`config.mk`:
```
export PLATFORM = ihp-sg13g2
export DESIGN_NAME = branch_predictor_btb
export DESIGN_NICKNAME = d
export VERILOG_FILES = /design/src/rtl/branch_predictor_btb.sv
export SDC_FILE = /design/constraint.sdc
export NUM_CORES = 2
export LEC_CHECK = 0
export ABC_AREA = 1
export ABC_CLOCK_PERIOD_IN_PS = 4350
export BUFFER_PORTS_ARGS = -buffer_cell sg13g2_buf_2
export CORE_AREA = 20 20 790 793
export CTS_BUF_LIST = sg13g2_buf_4
export DETAILED_ROUTE_END_ITERATION = 10
export DIE_AREA = 0 0 810 813
export GPL_ROUTABILITY_DRIVEN = 0
export GPL_TIMING_DRIVEN = 0
export PLACE_DENSITY = 0.5
export SYNTH_ARGS = -nofsm -noshare
export SYNTH_HDL_FRONTEND = slang
export SYNTH_SLANG_ARGS = --single-unit
```
`constraint.sdc`:
```
create_clock -name i_clk -period 4.35 [get_ports i_clk]
set_input_delay 0.435 -clock i_clk [delete_from_list [all_inputs] [get_ports i_clk]]
set_output_delay 0.435 -clock i_clk [all_outputs]
set_load 0.01 [all_outputs]
```
`src/rtl/branch_predictor_btb.sv`:
```
// branch_predictor_btb: direct-mapped BTB with 2-bit counters, static or bimodal prediction.
// Optional statistics counters enabled by macro BP_STATS_EN. Revision 1.0
`default_nettype none

module branch_predictor_btb #(
  parameter int ENTRIES = 32,
  parameter int IDX_W   = $clog2(ENTRIES),
  parameter int MODE    = 1,
  parameter int STAT_W  = 32
) (
  input  logic              i_clk,
  input  logic              i_rstn,
  input  logic [31:0]       i_if_pc,
  output logic              o_pred_hit,
  output logic              o_pred_taken,
  output logic [31:0]       o_pred_target,
  input  logic              i_ex_upd_vld,
  input  logic [31:0]       i_ex_pc,
  input  logic              i_ex_taken,
  input  logic [31:0]       i_ex_target,
  input  logic              i_ex_mispred,
  input  logic              i_bp_clr,
  output logic [STAT_W-1:0] o_stat_branches,
  output logic [STAT_W-1:0] o_stat_mispred
);

  localparam int TAG_W = 30 - IDX_W;

  logic [ENTRIES-1:0] valid;
  logic [1:0]         ctr      [ENTRIES];
  logic [TAG_W-1:0]   tag_mem  [ENTRIES];
  logic [31:0]        tgt_mem  [ENTRIES];

  logic [IDX_W-1:0]   if_idx;
  logic [TAG_W-1:0]   if_tag;
  logic [IDX_W-1:0]   ex_idx;
  logic [TAG_W-1:0]   ex_tag;
  logic               ex_hit;
  logic               lookup_taken;

  assign if_idx = i_if_pc[IDX_W+1:2];
  assign if_tag = i_if_pc[31:IDX_W+2];
  assign ex_idx = i_ex_pc[IDX_W+1:2];
  assign ex_tag = i_ex_pc[31:IDX_W+2];
  assign ex_hit = valid[ex_idx] && (tag_mem[ex_idx] == ex_tag);

  // Lookup reads the array state as of the last edge; no update bypass.
  assign o_pred_hit    = valid[if_idx] && (tag_mem[if_idx] == if_tag);
  assign lookup_taken  = (MODE == 0) ? 1'b1 : ctr[if_idx][1];
  assign o_pred_taken  = o_pred_hit && lookup_taken;
  assign o_pred_target = o_pred_taken ? tgt_mem[if_idx] : (i_if_pc + 32'd4);

  always_ff @(posedge i_clk or negedge i_rstn) begin
    if (!i_rstn) begin
      valid <= '0;
      for (int i = 0; i < ENTRIES; i++) begin
        ctr[i]     <= 2'b01;
        tag_mem[i] <= '0;
        tgt_mem[i] <= '0;
      end
    end else if (i_bp_clr) begin
      valid <= '0;
    end else if (i_ex_upd_vld) begin
      if (ex_hit) begin
        if (i_ex_taken) begin
          if (ctr[ex_idx] != 2'b11) ctr[ex_idx] <= ctr[ex_idx] + 2'b01;
          tgt_mem[ex_idx] <= i_ex_target;
        end else begin
          if (ctr[ex_idx] != 2'b00) ctr[ex_idx] <= ctr[ex_idx] - 2'b01;
        end
      end else if (i_ex_taken) begin
        valid[ex_idx]   <= 1'b1;
        tag_mem[ex_idx] <= ex_tag;
        tgt_mem[ex_idx] <= i_ex_target;
        ctr[ex_idx]     <= 2'b10;
      end
    end
  end

`ifdef BP_STATS_EN
  logic [STAT_W-1:0] stat_br;
  logic [STAT_W-1:0] stat_mp;

  always_ff @(posedge i_clk or negedge i_rstn) begin
    if (!i_rstn) begin
      stat_br <= '0;
      stat_mp <= '0;
    end else if (i_bp_clr) begin
      stat_br <= '0;
      stat_mp <= '0;
    end else if (i_ex_upd_vld) begin
      if (stat_br != '1) stat_br <= stat_br + 1'b1;
      if (i_ex_mispred && (stat_mp != '1)) stat_mp <= stat_mp + 1'b1;
    end
  end

  assign o_stat_branches = stat_br;
  assign o_stat_mispred  = stat_mp;
`else
  assign o_stat_branches = '0;
  assign o_stat_mispred  = '0;
`endif

  // Byte-offset bits never participate in index or tag.
  logic unused_ok;
  assign unused_ok = ^{i_if_pc[1:0], i_ex_pc[1:0], i_ex_mispred};

endmodule

`default_nettype wire

```
After elaboration in Yosys (flattened, before gate mapping)
Index checks and enable logic that the tools add are counted.
{"block": "op_classes", "add_sub_neg": 3, "n_lt_le_gt_ge": 6, "eq_ne": 5, "mux": 41, "n_bitwise": 8, "reduce_logical": 14}
{"op": "$bwmux W1024", "count": 1}
{"op": "$bwmux W800", "count": 1}
{"op": "$mux W64", "count": 5}
{"op": "$mux W32", "count": 8}
{"op": "$bmux W25 S5", "count": 2}
{"op": "$bmux W32 S5", "count": 1}
{"op": "$demux W32 S5", "count": 1}
{"op": "$bwmux W64", "count": 2}
{"op": "$demux W25 S5", "count": 1}
{"op": "$mux W25", "count": 5}
{"op": "$or A32 B32 Y32", "count": 2}
{"op": "$eq A25 B25 Y1", "count": 2}
{"op": "$add A32 B3 Y32 const B", "count": 1}
{"op": "$and A32 B32 Y32", "count": 1}
{"op": "$not A32 Y32", "count": 1}
{"op": "$bmux W2 S5", "count": 2}
{"op": "$ge A6 B6 Y1 const B", "count": 2}
{"op": "$lt A5 B6 Y1 const B", "count": 2}
{"op": "$not A5 Y6", "count": 2}
{"op": "$bmux W1 S5", "count": 2}
{"op": "$demux W2 S5", "count": 1}
{"op": "$mux W2", "count": 5}
{"op": "$reduce_bool A2 Y1", "count": 5}
{"op": "$lt A6 B1 Y1 const B", "count": 1}
{"op": "12 further kinds", "count": 21}
{"block": "totals", "reg_bits": 1920, "in_bits": 102, "out_inout_bits": 98}

Depth between registers and ports, before layout
{"block": "depth", "ltp_word": 9, "mapped_depth": 25, "depth_no_buf": 18}

Worst setup path before layout
Ideal clock, no wire load.
{"block": "synth_timing", "path_kind": "input-to-output", "from": "input port i_if_pc[5]", "to": "output port o_pred_target[31]", "arrival_time_ns": 2.315, "required_ns": 3.915, "setup_slack_ns": 1.600, "cell_stages": 22, "path_cell_list": "buf_8 > nand2_2 > buf_4 > nor2_2 > buf_8 > nand4_1 > buf_4 > nor3_2 > nand4_1 > buf_4 > nor3_2 > nand4_1 > buf_4 > nor3_2 > nand4_1 > buf_4 > nor3_2 > buf_8 > nand3_1 > nand2b_1 > nand3_1 > nand2_1"}
{"block": "synth_via", "elab_chain_cells": 8, "elab_cells_between_ends": 17}
{"item": "start, declared", "line": "13", "rtl": "input logic [31:0] i_if_pc,"}
{"item": "$not A5 Y6 (not written as such)", "line": "48, 49, 51"}
{"item": "$bmux W25 S5", "line": "48", "rtl": "assign o_pred_hit = valid[if_idx] && (tag_mem[if_idx] == if_tag);"}
{"item": "$mux W25 (not written as such) (2 in series)", "line": "48"}
{"item": "$eq A25 B25 Y1", "line": "48"}
{"item": "$logic_and A1 B1 Y1", "line": "48"}
{"item": "$logic_and A1 B1 Y1", "line": "50", "rtl": "assign o_pred_taken = o_pred_hit && lookup_taken;"}
{"item": "$mux W32 (*)", "line": "51", "rtl": "assign o_pred_target = o_pred_taken ? tgt_mem[if_idx] : (i_if_pc + 32'd4);"}
{"item": "end, declared", "line": "16", "rtl": "output logic [31:0] o_pred_target,"}
Every way passes the cells marked *; elsewhere a longest branch is shown, timed or not. The select of a mux whose other input is x is not followed.

Worst setup path after layout
{"block": "layout_timing", "from": "input port i_ex_pc[4]", "to": "register tag_mem[792] in the netlist's numbering"}
{"block": "layout_via", "elab_chain_cells": 8, "elab_cells_between_ends": 16}
{"item": "start, declared", "line": "18", "rtl": "input logic [31:0] i_ex_pc,"}
{"item": "$not A5 Y6 (not written as such)", "line": "45, 73"}
{"item": "$bmux W25 S5", "line": "45", "rtl": "assign ex_hit = valid[ex_idx] && (tag_mem[ex_idx] == ex_tag);"}
{"item": "$mux W25 (not written as such) (2 in series)", "line": "45"}
{"item": "$eq A25 B25 Y1", "line": "45"}
{"item": "$logic_and A1 B1 Y1", "line": "45"}
{"item": "$not A1 Y1 (no source line)"}
{"item": "$reduce_and A4 Y1 (no source line)"}
{"item": "end signal, assigned by index", "line": "73", "rtl": "tag_mem[ex_idx] <= ex_tag;"}
{"item": "end, declared", "line": "31", "rtl": "logic [TAG_W-1:0] tag_mem [ENTRIES];"}
Several ways; a longest one is shown, not always the timed one. The select of a mux whose other input is x is not followed.
A chain may end at the register's enable or synchronous reset.

==> results.json <==
{
  "status": "finished with violations",
  "violations": "max-fanout violations, negative setup slack",
  "die_h_um": 813,
  "syn2layout_area_growth_pct": 14.4,
  "via_count": 113848,
  "drv_cap": 0,
  "grt_pass1_vias": 99785,
  "min_period_over_period_pct": 106,
  "clock.fmax_mhz": 218,
  "p_per_area_mw_per_mm2": 201,
  "maxSlewViolCount": 0,
  "hold_viol": 0,
  "cts.sinks": 1920,
  "holdWs_ps": 158,
  "synth_top_area_share_pct": 53.1,
  "drt-total-wl_um": 967000,
  "track_usage_pct": 18.0,
  "multi_input_area_mm2": 0.0691,
  "cts_max_level": 6,
  "initial_utilization_pct": 30.0,
  "core_area_mm2": 0.590,
  "ys_warn_count": 1,
  "fp-row-count": 203,
  "dp.cells": 12920,
  "cp_slowest_cell": "buf_1",
  "drtPass1Iterations": 7,
  "ys_ff_latch": 1920,
  "drv_fanout": 11,
  "yosysSeqAreaShare_pct": 53.1,
  "fin_cells": 13765,
  "numCtsBuffers": 433,
  "final_antenna_net_count": 0,
  "setup_viol": 170,
  "yosysTopAreaCell": "dfrbpq_1",
  "clk_path_buf_depth": 4,
  "nFillCells": 38806,
  "numPortBuffers": 87,
  "viasPerCell": 8.27,
  "die-area_mm2": 0.659,
  "cp-start-kind": "input pin",
  "clock_skew_ps": 77.8,
  "tns_ps": -15920,
  "detailed_place_hpwl_um": 764000,
  "r2r_end": "tag_mem[792]",
  "drive_gt1_share_pct": 11.6,
  "die_w_um": 810,
  "gr-total-overflow": 0,
  "seqCellArea_mm2": 0.0941,
  "cts.clk_slew.worst_paths_ps": 50,
  "p_leak_nw": 25100,
  "tightest_slew_ps": 957,
  "root_buffer": "buf_4",
  "synth.area.top_cells": "dfrbpq_1 (53%), o21ai_1 (10%), nand2_1 (8.5%)",
  "path_common_cell": "buf_2",
  "r2r_cells": 19,
  "clk_latency_ps": 920,
  "startpoint": "i_ex_pc[4]",
  "path_max_fanout": 8,
  "io-pin-count": 200,
  "ff2ff_setup_slack_ps": 270,
  "crit_arrival_ps": 5330,
  "wl_per_cell_um": 70.3,
  "critPathMaxStageDelay_ps": 420,
  "synth_area_mm2": 0.177,
  "synth_cells": 11387,
  "max-vdd-ir-drop_mv": 9.72,
  "cp-end-kind": "flip-flop",
  "crit-reg2reg-launch": "tag_mem[77]",
  "power_mw": 40.7,
  "hp-class": "input pin to flip-flop",
  "syn_avg_cell_area_um2": 15.6,
  "grt_max_degree": 17,
  "relSlewSlack_pct": 61.8,
  "drt-initial-drc-count": 18249,
  "layout.nets": 13582,
  "setup_ws_ps": -245,
  "cts_tree": "done",
  "drc": 0,
  "fin_crit_ps": 4600,
  "antenna_found_initial": 40,
  "required_ps": 5080,
  "worst-setup-path-type": "input pin to flip-flop",
  "num_tap_cells": 0,
  "grt_pass1_wl_um": 1200000,
  "critPathCapture": "tag_mem[792]",
  "synth_cell_types": 33
}
per-stage QoR:
| step | util [%] | instance area, um^2 | worst slack [ps] |
|---|---|---|---|
| CTS | 34.0 | 201000 | -66.0 |
| detailed placement | 31.9 | 189000 | -2760 |
| global placement | 30.2 | 178000 | -24580 |
| floorplan | - | 178000 | 1600 |
| finish | 34.3 | 203000 | -245 |
| global route | 34.3 | 203000 | -52.2 |
flip-flops by register name, summed over array words and instances, names as in the netlist:
name	flops
ctr	64
tag_mem	800
tgt_mem	1024
valid	32
cells by family after synthesis:
logic type             synth area share [%]
multiplexers                          0.338
AO/OA/AOI/OAI                          20.2
buffers and inverters                  8.03
AND/OR/NAND/NOR                        18.1
other                               0.00410
XOR/XNOR                              0.188
flip-flops                             53.1
cells in the final DEF, fill, tap and decap left out, types with 45 or more instances in the layout:
cell type,synthesis,layout
a21o_1,78,77
a21oi_1,867,864
a221oi_1,123,123
a22oi_1,649,649
antennanp,0,45
buf_1,769,1785
buf_2,257,495
buf_4,211,783
buf_8,41,173
dfrbpq_1,1920,1920
dlygate4sd3_1,0,62
inv_1,412,575
inv_2,7,56
nand2_1,2082,2070
nand2b_1,481,480
nand3_1,750,750
nand4_1,108,108
nor2_1,406,404
nor4_1,60,59
o21ai_1,2002,2002
tielo,1,64
per-layer routing:
metal | wire [um] | track usage, %
Metal5 | 47200 | 2.45
Metal4 | 177000 | 7.49
Metal3 | 394000 | 27.1
Metal2 | 350000 | 36.1
area by class of cell:
| cell class | count | area share, % |
|---|---|---|
| Timing Repair Buffer | 1595 | 7.63 |
| Sequential cell | 1920 | 46.4 |
| Clock inverter | 222 | 0.661 |
| Tie cell | 64 | 0.229 |
| Antenna cell | 45 | 0.121 |
| Inverter | 419 | 1.14 |
| Buffer | 1278 | 6.49 |
| Multi-Input combinational cell | 7769 | 34.1 |
| Clock buffer | 453 | 3.24 |
power by group:
group	internal, mW	switching, mW
clock network	4.01	5.27
registers	25.8	0.723
logic	1.50	3.34
total	31.3	9.34
what timing repair did:
item,4_1_cts,5_1_grt
endpoints found under the setup margin,776,116
hold buffers,61,1
endpoints found under the hold margin,291,5
gates cloned,0,0
pin swaps,67,44
resized for setup,675,190
setup buffers,41,22
critical path, delay by kind of cell:
kind,cells,cell delay [ps]
AO/OA/AOI/OAI,2,280
AND/OR/NAND/NOR,7,1370
buffers and inverters,15,3010
XOR/XNOR,1,160
worst min-delay path by stage:
stage | from | to | slack [ps] | cells after the start
6_report | i_ex_target[18] | tgt_mem[818] | 160 | 4
5_1_grt | i_ex_target[15] | tgt_mem[815] | 10 | 4
4_1_cts | i_ex_taken | ctr[33] | 7 | 7
3_5_place_dp | tgt_mem[886] | tgt_mem[886] | 280 | 2
3_3_place_gp | tgt_mem[609] | tgt_mem[609] | 270 | 2
2_1_floorplan | ctr[0] | ctr[0] | 270 | 2
Yosys cell counts (all sizes together):
library cell  number
nor2             408
a221oi           123
a21oi            867
nand2b           481
a21o              78
nand4            108
inv              419
dfrbpq          1920
or2                3
xnor2             22
nand2           2084
tielo              1
nand3b             7
nand3            750
a22oi            649
nor4              60
and4               1
mux2              33
and2              41
o21ai           2002
and3               6
nor2b             13
buf             1278
xor2               1
nor3              32
Power figures use the tool's default switching activity.
